--- config.mk ---
export PLATFORM = asap7
export DESIGN_NAME = mult_iter_unit
export DESIGN_NICKNAME = d
export VERILOG_FILES = /design/src/rtl/mult_iter_unit_pkg.sv /design/src/rtl/mult_iter_unit_step.sv /design/src/rtl/mult_iter_unit.sv
export SDC_FILE = /design/constraint.sdc
export NUM_CORES = 1
export LEC_CHECK = 0
export BUFFER_PORTS_ARGS = -buffer_cell BUFx2_ASAP7_75t_R
export CAP_MARGIN = 0
export CORE_ASPECT_RATIO = 0.5
export CORE_UTILIZATION = 63
export CORNER = WC
export DETAILED_ROUTE_END_ITERATION = 16
export HOLD_SLACK_MARGIN = 8.0
export PLACE_DENSITY_LB_ADDON = 0.08
export SYNTH_ARGS = -nofsm -noshare
export SYNTH_HDL_FRONTEND = slang
export SYNTH_SLANG_ARGS = --single-unit
--- constraint.sdc ---
# times in ps, capacitances in fF
create_clock -name clk -period 1933 [get_ports clk]
set_clock_uncertainty 15 [all_clocks]
set_input_delay 193.3 -clock clk [delete_from_list [all_inputs] [get_ports clk]]
set_output_delay 193.3 -clock clk [all_outputs]
set_load 5 [all_outputs]
--- src/rtl/mult_iter_unit_pkg.sv ---
// Shared constants and FSM state type for the iterative multiplier.
// Instruction field encodings follow the RV32M OP/MULDIV space.
package PARAMS_pkg;

    localparam int WD_SIZE     = 32;
    localparam int OPCODE_SIZE = 7;
    localparam int FUNCT7_SIZE = 7;
    localparam int FUNCT3_SIZE = 3;

    localparam logic [OPCODE_SIZE-1:0] OPCODE_OP  = 7'b0110011;
    localparam logic [FUNCT7_SIZE-1:0] F7_MULDIV  = 7'b0000001;
    localparam logic [FUNCT7_SIZE-1:0] F7_ADD     = 7'b0000000;

    localparam logic [FUNCT3_SIZE-1:0] F3_MUL    = 3'b000;
    localparam logic [FUNCT3_SIZE-1:0] F3_MULH   = 3'b001;
    localparam logic [FUNCT3_SIZE-1:0] F3_MULHSU = 3'b010;
    localparam logic [FUNCT3_SIZE-1:0] F3_MULHU  = 3'b011;

    typedef enum logic [1:0] {
        IDLE = 2'd0,
        BUSY = 2'd1,
        DONE = 2'd2
    } mult_state_t;

endpackage

--- src/rtl/mult_iter_unit_step.sv ---
// One shift-add iteration: sums BITS_PER_CYCLE partial products and
// advances the multiplicand/multiplier for the next iteration.
module mult_step #(
    parameter int WIDTH          = 32,
    parameter int BITS_PER_CYCLE = 1
) (
    input  logic [2*WIDTH-1:0] mcand_i,
    input  logic [WIDTH-1:0]   mplier_i,
    output logic [2*WIDTH-1:0] sum_o,
    output logic [2*WIDTH-1:0] mcand_next_o,
    output logic [WIDTH-1:0]   mplier_next_o
);

    always_comb begin
        sum_o = '0;
        for (int i = 0; i < BITS_PER_CYCLE; i++) begin
            if (mplier_i[i]) begin
                sum_o = sum_o + (mcand_i << i);
            end
        end
    end

    assign mcand_next_o  = mcand_i << BITS_PER_CYCLE;
    assign mplier_next_o = mplier_i >> BITS_PER_CYCLE;

endmodule

--- src/rtl/mult_iter_unit.sv ---
// Iterative sign-magnitude multiplier for MUL/MULH/MULHSU/MULHU.
// Optional feature macro: MULT_EARLY_OUT_EN (finish once the multiplier is exhausted).
module mult_iter_unit
    import PARAMS_pkg::*;
#(
    parameter int WIDTH          = WD_SIZE,
    parameter int BITS_PER_CYCLE = 1
) (
    input  logic                   clk,
    input  logic                   reset,
    input  logic                   valid_i,
    input  logic [OPCODE_SIZE-1:0] opcode_i,
    input  logic [FUNCT7_SIZE-1:0] funct7_i,
    input  logic [FUNCT3_SIZE-1:0] funct3_i,
    input  logic [WIDTH-1:0]       op1_data_i,
    input  logic [WIDTH-1:0]       op2_data_i,
    input  logic                   kill_i,
    output logic                   ready_o,
    output logic                   valid_result_o,
    output logic [WIDTH-1:0]       result_o,
    input  logic                   result_ready_i,
    output mult_state_t            dbg_state_o
);

    localparam int ITERS = WIDTH / BITS_PER_CYCLE;
    localparam int CW    = $clog2(ITERS + 1);

    mult_state_t              r_state;
    mult_state_t              w_state_next;
    logic [2*WIDTH-1:0]       r_acc;
    logic [2*WIDTH-1:0]       r_mcand;
    logic [WIDTH-1:0]         r_mplier;
    logic [CW-1:0]            r_cnt;
    logic                     r_neg;
    logic [FUNCT3_SIZE-1:0]   r_funct3;

    logic                     w_accept;
    logic                     w_op1_neg;
    logic                     w_op2_neg;
    logic [WIDTH-1:0]         w_op1_mag;
    logic [WIDTH-1:0]         w_op2_mag;
    logic [2*WIDTH-1:0]       w_sum;
    logic [2*WIDTH-1:0]       w_acc_sum;
    logic [2*WIDTH-1:0]       w_mcand_next;
    logic [WIDTH-1:0]         w_mplier_next;
    logic                     w_last;

    assign w_accept = valid_i && (opcode_i == OPCODE_OP) && (funct7_i == F7_MULDIV)
                      && !funct3_i[2];

    // MULHU is the only unsigned op1; only MUL/MULH treat op2 as signed.
    assign w_op1_neg = (funct3_i != F3_MULHU) && op1_data_i[WIDTH-1];
    assign w_op2_neg = ((funct3_i == F3_MUL) || (funct3_i == F3_MULH)) && op2_data_i[WIDTH-1];
    assign w_op1_mag = w_op1_neg ? (~op1_data_i + 1'b1) : op1_data_i;
    assign w_op2_mag = w_op2_neg ? (~op2_data_i + 1'b1) : op2_data_i;

    mult_step #(
        .WIDTH          (WIDTH),
        .BITS_PER_CYCLE (BITS_PER_CYCLE)
    ) u_step (
        .mcand_i       (r_mcand),
        .mplier_i      (r_mplier),
        .sum_o         (w_sum),
        .mcand_next_o  (w_mcand_next),
        .mplier_next_o (w_mplier_next)
    );

    assign w_acc_sum = r_acc + w_sum;

`ifdef MULT_EARLY_OUT_EN
    assign w_last = (r_cnt == CW'(1)) || (w_mplier_next == '0);
`else
    assign w_last = (r_cnt == CW'(1));
`endif

    always_ff @(posedge clk) begin
        if (reset) begin
            r_state <= IDLE;
        end else begin
            r_state <= w_state_next;
        end
    end

    // Kill overrides completion handshake and acceptance alike.
    always_comb begin
        w_state_next = r_state;
        case (r_state)
            IDLE:    if (w_accept)       w_state_next = BUSY;
            BUSY:    if (w_last)         w_state_next = DONE;
            DONE:    if (result_ready_i) w_state_next = IDLE;
            default:                     w_state_next = IDLE;
        endcase
        if (kill_i) begin
            w_state_next = IDLE;
        end
    end

    always_ff @(posedge clk) begin
        if (reset || kill_i) begin
            r_acc    <= '0;
            r_mcand  <= '0;
            r_mplier <= '0;
            r_cnt    <= '0;
            r_neg    <= 1'b0;
            r_funct3 <= '0;
        end else begin
            case (r_state)
                IDLE: begin
                    if (w_accept) begin
                        r_acc    <= '0;
                        r_mcand  <= {{WIDTH{1'b0}}, w_op1_mag};
                        r_mplier <= w_op2_mag;
                        r_cnt    <= CW'(ITERS);
                        r_neg    <= w_op1_neg ^ w_op2_neg;
                        r_funct3 <= funct3_i;
                    end
                end
                BUSY: begin
                    r_mcand  <= w_mcand_next;
                    r_mplier <= w_mplier_next;
                    r_cnt    <= r_cnt - CW'(1);
                    if (w_last && r_neg) begin
                        r_acc <= ~w_acc_sum + 1'b1;
                    end else begin
                        r_acc <= w_acc_sum;
                    end
                end
                default: ;
            endcase
        end
    end

    assign ready_o        = (r_state == IDLE);
    assign valid_result_o = (r_state == DONE);
    assign result_o       = (r_state != DONE)     ? '0 :
                            (r_funct3 == F3_MUL)  ? r_acc[WIDTH-1:0] :
                                                    r_acc[2*WIDTH-1:WIDTH];
    assign dbg_state_o    = r_state;

endmodule

==> impl_results.md, run 1 <==
* Routed via count at 24800
* Fillers at 2653
* Placed instance area at 298 sq um
* Vias in the first global route at 20600
* YS warnings at 1
* Flops & latches, synth at 172
* Internal power at 0.143 mW
* Average wire per standard cell at 3.09 microns
* Primary FF master, synth: DFFHQNx1
* Hold_buf cts at 0
* Yosys cell types at 43
* Mapped Area at 303 sq um
* Antenna viol nets, final at 0
* CORE AREA at 476 sq um
* First-pass GRT wire length at 11600 microns
* CTS buffer count at 17
* Vias per cell at 9.66
* RSZ-0062 raised after global routing: no
* Hold Path Class: register to register
* Clock Tree Buf Depth at 2
* Cell count after synthesis at 2521
* Final Max Tran Viols at 0
* Clock Latency Late Sink at 123 ps
* Clk pin slew, worst setup/hold paths at 24 ps
* Final Hold Fails at 0
* Max-cap violations at 0
* Worst path arrival time at 1405 ps
* Design area at 307 sq um
* Fmax at 755 MHz
* Chip width at 33.0 microns
* Leakage power at 4440 nW
* ANT cells at 0
* Final setup vio count at 0
* Clock root buffer master: BUFx8
* Total global-route track usage at 16.0%
* Outcome: finished, final reports clean
* Port bufs at 121
* Peak VDD IR at 0.620 mV
* I/O Pins at 122
* Critical setup path kind: register to register
* Share of flip-flops with an asynchronous set or reset at 0%
* Final Util at 64.5%
* Global placer's final weighted congestion at 0.664
* Gate power share at 8.4%
* Syn_nets at 2608
* Grt ovf at 0
* Crit path required time at 2014 ps
* Crit path capture type: register
* Pwr Density at 645 mW/mm^2
* CP max FO at 79
* Post-DP HPWL at 6010 microns
* Clock sinks at 172
* Switching power at 0.0505 mW
* CTS H-tree lvls at 4
* Initial Util at 63.6%
* Final Cycle Share at 68.5%
* Die area at 578 sq um
* Rel. slew slack at 14.7%
* DRT Pass-1 Iters at 5
* Layout area overhead at 1.34%
* Initial DRC count at 711
* Seq/Total Area, Yosys at 16.6%
* Post-Route WL at 7930 microns
* Sw frac at 25.5%
* TritonCTS clock tree: built
* Seq pwr share at 42.2%
* FP Rows at 57
* Final #Nets at 2495
* Reg-to-reg slack, setup at 608 ps
* Mean Syn Cell Area at 0.120 sq um
* DRC at 0
* Post-CTS sizing at 0
* Share of cells above drive strength 1 at 46.8%
* Crit start category: register
* Tmin final at 1325 ps
* Clk pwr share at 49.5%
* Fin Setup TNS at 0 ps
* Setup bufs post-CTS at 0
* Worst Tran Pin Value at 273 ps
* Die height at 17.5 microns
* Largest net degree at the start of global routing at 80
registers in the layout (all words and copies together), names as in the netlist:
signal,cells
r_funct3,3
r_mcand,64
dbg_state_o,2
r_neg,1
r_cnt,6
r_acc,64
r_mplier,32
synthesized netlist by cell type (4+ instances only):
master | instances | area [sq um]
AND2x2 | 172 | 15.0
AND3x1 | 62 | 5.42
AND4x1 | 39 | 3.98
AND5x1 | 10 | 1.17
AO211x2 | 20 | 4.67
AO21x1 | 122 | 10.7
AO221x1 | 5 | 0.729
AO31x2 | 24 | 5.60
AO32x1 | 70 | 8.16
AO33x2 | 36 | 5.25
AOI211x1 | 7 | 1.22
AOI21x1 | 70 | 8.16
AOI22x1 | 4 | 0.583
BUFx2 | 259 | 18.9
BUFx3 | 16 | 1.40
DFFHQNx1 | 172 | 50.2
INVx1 | 145 | 6.34
MAJx2 | 47 | 6.17
NAND2x1 | 80 | 7.00
NAND3x1 | 15 | 2.41
NOR2x1 | 157 | 13.7
NOR3x1 | 13 | 2.08
OA211x2 | 67 | 7.81
OA21x2 | 88 | 8.98
OA222x2 | 63 | 11.0
OA22x2 | 12 | 1.75
OA31x2 | 16 | 3.50
OAI21x1 | 20 | 2.33
OAI22x1 | 39 | 5.69
OR2x2 | 125 | 10.9
OR3x1 | 121 | 10.6
OR4x1 | 75 | 7.65
OR5x1 | 58 | 6.77
XNOR2x2 | 240 | 38.5
XOR2x2 | 41 | 6.58
final timing paths:
kind               start     endpoint  depth (start not counted)
max          r_mplier[0]    r_acc[63]                         16
min          r_funct3[2]  r_funct3[2]                          2
max reg2reg  r_mplier[0]    r_acc[63]                         16
min reg2reg  r_funct3[2]  r_funct3[2]                          2
cell type report:
cell class / count / area (sq um) / area share, %
repair buffers: 143 / 10.8 / 3.51
flip-flops and latches: 172 / 50.2 / 16.4
clock inverters: 14 / 3.89 / 1.27
clock buffers: 18 / 5.42 / 1.77
inverters: 145 / 6.36 / 2.07
well taps: 143 / 4.17 / 1.36
multi-input cells: 1929 / 226 / 73.7
worst max-delay path, cell delays in order (launching register included):
cell and delay [ps]:
DFFHQNx3 178, BUFx5 145, BUFx2 162, AOI21x1 41, OR3x1 60, AO33x2 77
OR4x1 78, OR3x1 51, AO21x1 33, OA211x2 56, XOR2x2 63, AND4x1 59
AND5x1 75, AO31x2 38, XNOR2x2 60, NOR3x1 21, AO221x1 37
per-stage QoR:
step | power (mW) | hold slack [ps] | setup WS, ps | cells
2_1_floorplan | 0.0994 | 72.3 | 511 | 2521
3_3_place_gp | 0.103 | 76.2 | 660 | 2532
3_5_place_dp | 0.103 | 74.9 | 649 | 2532
4_1_cts | 0.198 | 76.0 | 641 | 2564
5_1_grt | 0.201 | 79.7 | 601 | 2564
6_report | 0.198 | 77.1 | 608 | 2564
power by group through the flow:
stage / registers, mW / clock network [mW] / logic, mW
5_1_grt: 0.0834 / 0.101 / 0.0172
4_1_cts: 0.0835 / 0.0979 / 0.0166
2_1_floorplan: 0.0863 / 0 / 0.0130
3_5_place_dp: 0.0863 / 0 / 0.0166
3_3_place_gp: 0.0863 / 0 / 0.0165
6_report: 0.0835 / 0.0979 / 0.0166
logic make-up after synthesis:
logic type | count (synthesis) | synth area share (%)
and+or+nand+nor | 928 | 28.7
adders and majority gates | 48 | 2.10
xor gates and xnor gates | 285 | 15.1
AOI/OAI and AO/OA | 668 | 28.8
DFF | 172 | 16.6
buffers and inverters | 420 | 8.79
routing by layer:
| metal | vias to the layer above | routed length, microns | GRT usage [%] |
|---|---|---|---|
| M7 | - | 0 | 0 |
| M6 | 0 | 0 | 0 |
| M5 | 2 | 177 | 2.50 |
| M4 | 239 | 1170 | 5.33 |
| M3 | 2070 | 3640 | 30.4 |
| M2 | 13500 | 2940 | 39.7 |
| M1 | 8926 | - | - |
cell usage in the layout (no fill, tap or decap), drive strengths merged, types with 13 or more instances in the layout:
cell and n:
AND2 172, AND3 62, AND4 40, AO21 122
AO211 20, AO31 24, AO32 70, AO33 36
AOI21 70, BUF 161, DFFHQN 172, INV 149
MAJ 47, NAND2 80, NAND3 15, NOR2 157
NOR3 13, OA21 88, OA211 67, OA222 63
OA31 16, OAI21 20, OAI22 39, OR2 125
OR3 121, OR4 75, OR5 58, XNOR2 242
XOR2 43
Power figures use the tool's default switching activity.
==> inputs of run 2 (changes only) <==
==> constraint.sdc (replaced) <==
# times in ps, capacitances in fF
create_clock -name clk -period 1270 [get_ports clk]
set_clock_uncertainty 15 [all_clocks]
set_input_delay 127 -clock clk [delete_from_list [all_inputs] [get_ports clk]]
set_output_delay 127 -clock clk [all_outputs]
set_load 5 [all_outputs]
==> run 2 against run 1 <==
  * Critical endpoint unchanged
  * Sequential share of layout area barely moved
  * Sequential power rose by 52%
  * Combinational power rose by 40%
  * Core utilization barely moved
  * Sequential cell count did not move
  * Clock power rose by 52%
  * Design area barely moved
  * Cell count barely moved
  * Global-route usage barely moved
  * Largest power group unchanged
==> impl_results.md, run 2 (synthesized netlist as in run 1, its figures left out) <==
* Outcome: finished, final reports clean
* Tmin final at 1142 ps
* Overall power at 0.299 mW
* Worst path depth at 16
* Commonest non-fill, non-tap cell in the layout: XNOR2x2
* Clock Tree Buf Depth at 2
* Layout area overhead at 1.29%
* Worst Tran Pin Value at 272 ps
* Crit-path cells: BUFx5, BUFx6f, BUFx2, AO21x1, AO32x1, OAI21x1, OR2x2, OR5x1, OA211x2, XOR2x2, AND4x1, AND5x1, AO31x2, XNOR2x2, NOR3x1, AO221x1
* Leakage power at 4440 nW
* Antenna viol nets, final at 0
* Clk pin slew, worst setup/hold paths at 24 ps
* FP Rows at 57
* M4 wire len at 1140 microns
* Worst R2R Path Depth at 16
* DRT Pass-1 Iters at 6
* Final Max Tran Viols at 0
* Die height at 17.5 microns
* Fin Setup TNS at 0 ps
* Final setup vio count at 0
* Routed via count at 24800
* Largest net degree at the start of global routing at 84
* Crit-path max cell delay at 133 ps
* Total global-route track usage at 16.0%
* First-pass GRT wire length at 11600 microns
* Setup bufs post-CTS at 0
* DP Cell Count at 2531
* CP Buf/Inv Count at 3
* Commonest cells after routing, fill and taps aside: XNOR2x2 (240), AND2x2 (172), DFFHQNx1 (170)
* Initial Util at 63.6%
* Reg-to-reg slack, setup at 128 ps
* Slowest CP cell: BUFx2
* Hold slack at 38.9 ps
* M2 WL at 2950 microns
* Peak VDD IR at 0.876 mV
* Final Util at 64.4%
* Grt ovf at 0
* DRC at 0
* Pwr Density at 974 mW/mm^2
* Critical path startpoint: r_mplier[0]
* Clock root buffer master: BUFx8
* Largest delay share family, worst path: compound AO/OA/AOI/OAI gates
* Vias per cell at 9.66
* Crit start category: register
* CP max FO at 70
* Port bufs at 121
* Hold Path Class: input pin to register
* Reg-to-Reg Start: r_mplier[0]
* Critical setup path kind: register to register
* Initial DRC count at 752
* Final #Nets at 2494
* Crit path required time at 1351 ps
* Share of cells above drive strength 1 at 46.8%
* Clock sinks at 172
* Post-Route WL at 7860 microns
* Final Hold Fails at 0
* Chip width at 33.0 microns
* Crit path capture type: register
* CORE AREA at 476 sq um
* Hold_buf cts at 0
* Critical Path Sink: r_acc[63]
* Worst path arrival time at 1223 ps
* Post-CTS sizing at 0
* Global placer's final weighted congestion at 0.664
* Vias in the first global route at 20700
* Routed wl M3 at 3600 microns
* Non-filler cells, final at 2563
* Biggest regs: r_acc (64), r_mcand (64), r_mplier (32)
* Clock Latency Late Sink at 122 ps
* RSZ-0062 raised after global routing: no
* Post-DP HPWL at 5940 microns
* CTS buffer count at 17
* TritonCTS clock tree: built
* Die area at 578 sq um
* Rel. slew slack at 14.9%
* Average wire per standard cell at 3.07 microns
* Reg2reg end: r_acc[63]
* Final Cycle Share at 90.0%
* ANT cells at 0
* CTS H-tree lvls at 4
* Max-cap violations at 0
* I/O Pins at 122
* Fmax at 875 MHz
-- run 2: area by class of cell --
class | instances | area, sq um
Clock buffer | 20 | 5.74
Sequential cell | 172 | 50.2
Timing Repair Buffer | 142 | 10.9
Inverter | 145 | 6.36
Tap cell | 143 | 4.17
Clock inverter | 12 | 3.31
Fill cell | 2603 | 169
Multi-Input combinational cell | 1929 | 226
-- run 2: through the flow --
stage | area (sq um) | setup WS (ps)
global placement | 298 | 166
global route | 307 | 110
floorplan | 304 | -1.56
detailed placement | 298 | 157
finish | 307 | 128
CTS | 307 | 156
-- run 2: tightest hold or removal path: stages --
cell and delay, ps:
BUFx2 23, OAI21x1 11, AO32x1 35
-- run 2: where the power goes --
group	switching [mW]	internal, mW	leakage, nW
clock	0.0664	0.0822	154
combinational	0.00829	0.0111	3860
sequential	0.000000651	0.126	431
total	0.0747	0.220	4440
-- run 2: layer usage --
layer	vias up	global-route usage (%)	part of all wire, %
M1	8926	-	-
M3	2038	30.4	46
M6	2	0.0213	0.064
M2	13600	40.6	37
M7	-	0.129	0.089
M5	7	2.40	2.1
M4	217	4.48	15
-- run 2: worst min-delay path by stage --
stage | cells past startpoint | slack (ps) | start | to
2_1_floorplan | 2 | 72 | r_funct3[2] | r_funct3[2]
3_3_place_gp | 2 | 76 | r_funct3[2] | r_funct3[2]
3_5_place_dp | 2 | 76 | r_funct3[2] | r_funct3[2]
4_1_cts | 2 | 34 | op1_data_i[31] | r_mcand[31]
5_1_grt | 2 | 35 | op1_data_i[31] | r_mcand[31]
6_report | 3 | 39 | op2_data_i[25] | r_mplier[25]
==> inputs of run 3 (changes only) <==
--- a/config.mk
+++ b/config.mk
@@ -13,6 +13,7 @@
 export DETAILED_ROUTE_END_ITERATION = 16
 export HOLD_SLACK_MARGIN = 8.0
 export PLACE_DENSITY_LB_ADDON = 0.08
+export REMOVE_ABC_BUFFERS = 1
 export SYNTH_ARGS = -nofsm -noshare
 export SYNTH_HDL_FRONTEND = slang
 export SYNTH_SLANG_ARGS = --single-unit
==> run 3 against run 2 <==
  * Critical endpoint is now r_acc[62]
  * Setup slack got worse by 24 ps
  * Fmax decreased by 2.1%
  * Global-route usage decreased by 0.44 points
  * Design area increased by 0.23%
  * Die area unchanged
==> impl_results.md, run 3 (synthesized netlist as in run 1, its figures left out) <==
* Reg-to-reg slack, setup at 103 ps
* Clk pin slew, worst setup/hold paths at 22 ps
* Chip width at 33.0 microns
* RSZ-0062 raised after global routing: no
* DP Cell Count at 2536
* Hold Path Origin: op1_data_i[31]
* Global placer's final weighted congestion at 0.654
* Clock sinks at 172
* Critical setup path kind: register to register
* Grt ovf at 0
* Clock Tree Buf Depth at 2
* Final #Nets at 2499
* Non-filler cells, final at 2568
* Final Cycle Share at 91.9%
* I/O Pins at 122
* M4 wire len at 1110 microns
* Top Layer Used: M6
* Crit path capture type: register
* FP Rows at 57
* Final Hold Fails at 0
* ANT cells at 0
* Commonest non-fill, non-tap cell in the layout: XNOR2x2
* Leakage power at 4460 nW
* DRC at 0
* First-pass GRT wire length at 11400 microns
* Final setup vio count at 0
* DRT Pass-1 Iters at 4
* Fmax at 857 MHz
* Die height at 17.5 microns
* Critical path startpoint: r_mplier[0]
* Fillers at 2665
* Die area at 578 sq um
* Post-CTS sizing at 0
* Biggest regs: r_acc (64), r_mcand (64), r_mplier (32)
* Clock Latency Late Sink at 123 ps
* Vias per cell at 9.51
* Final Max Tran Viols at 0
* Worst Tran Pin Value at 295 ps
* Max-cap violations at 0
* Hold_buf cts at 0
* Average wire per standard cell at 3.00 microns
* Clock root buffer master: BUFx8
* TritonCTS clock tree: built
* CORE AREA at 476 sq um
* Crit start category: register
* Outcome: finished, final reports clean
* Routed wl M3 at 3530 microns
* Worst path arrival time at 1245 ps
* CTS buffer count at 17
* Routed via count at 24400
* Pwr Density at 989 mW/mm^2
* DP Worst Slack at 144 ps
* Setup bufs post-CTS at 0
* Vias in the first global route at 20600
* Share of cells above drive strength 1 at 46.9%
* Overall power at 0.304 mW
* M2 WL at 2900 microns
* Initial DRC count at 765
* Layout area overhead at 1.52%
* Setup WS post-layout at 103 ps
* CTS H-tree lvls at 4
* Post-DP HPWL at 5880 microns
* Peak VDD IR at 0.707 mV
* Hold Path Class: input pin to register
* Reg-to-Reg Start: r_mplier[0]
* Rel. slew slack at 7.82%
* Largest net degree at the start of global routing at 76
* Total global-route track usage at 15.5%
* Initial Util at 63.6%
* Commonest cells after routing, fill and taps aside: XNOR2x2 (240), AND2x2 (172), DFFHQNx1 (170)
* Antenna viol nets, final at 0
* Crit path required time at 1349 ps
* Port bufs at 121
* Tmin final at 1167 ps
* CP max FO at 56
* Post-Route WL at 7690 microns
[run 3: cell count changes in the layout (fill, tap and decap cells not counted)]
cell,previous run,this run
BUFx24,0,1
BUFx3,1,2
BUFx2,131,135
BUFx4f,2,1
[run 3: final cells by class]
class | instances | area [sq um] | area share (%)
Multi-Input combinational cell | 1929 | 226 | 73.5
Sequential cell | 172 | 50.2 | 16.3
Timing Repair Buffer | 147 | 11.3 | 3.67
Inverter | 145 | 6.36 | 2.07
Clock buffer | 20 | 6.07 | 1.97
Tap cell | 143 | 4.17 | 1.36
Clock inverter | 12 | 3.31 | 1.08
[run 3: layer usage]
metal,track usage (%),vias to the layer above
M3,29.5,1916
M6,0,0
M5,2.20,7
M1,-,8934
M7,0,-
M2,39.2,13300
M4,4.93,208
[run 3: final timing paths]
kind | end | cells after the start
worst max-delay path | r_acc[62] | 15
worst min-delay path | r_mcand[31] | 2
worst max register to register | r_acc[62] | 15
worst min register to register | r_funct3[2] | 2
[run 3: worst max-delay path, stage by stage (launching register included)]
cell	delay (ps)
DFFHQNx3	139
BUFx6f	64
BUFx5	111
OR5x1	95
AO33x2	74
OR4x1	67
AO21x1	56
AND4x1	40
OR4x1	67
AO211x2	38
OR5x1	92
OA21x2	59
AOI211x1	48
OA211x2	62
OR2x2	31
AO32x1	36
[run 3: where the power goes]
part	switching (mW)	leakage [nW]	internal, mW	total [mW]
clock network	0.0666	162	0.0874	0.154
registers	0.000000635	431	0.126	0.127
logic	0.00819	3870	0.0112	0.0232
total	0.0747	4460	0.225	0.304
[run 3: per-stage QoR]
step / util [%] / setup TNS (ps) / hold WS, ps / instance area [sq um]
floorplan: - / -88120 / 72.3 / 283
global placement: 62.6 / 0 / 76.8 / 298
detailed placement: 62.6 / 0 / 79.5 / 298
CTS: 64.6 / 0 / 27.7 / 308
global route: 64.6 / 0 / 28.0 / 308
finish: 64.6 / 0 / 34.6 / 308
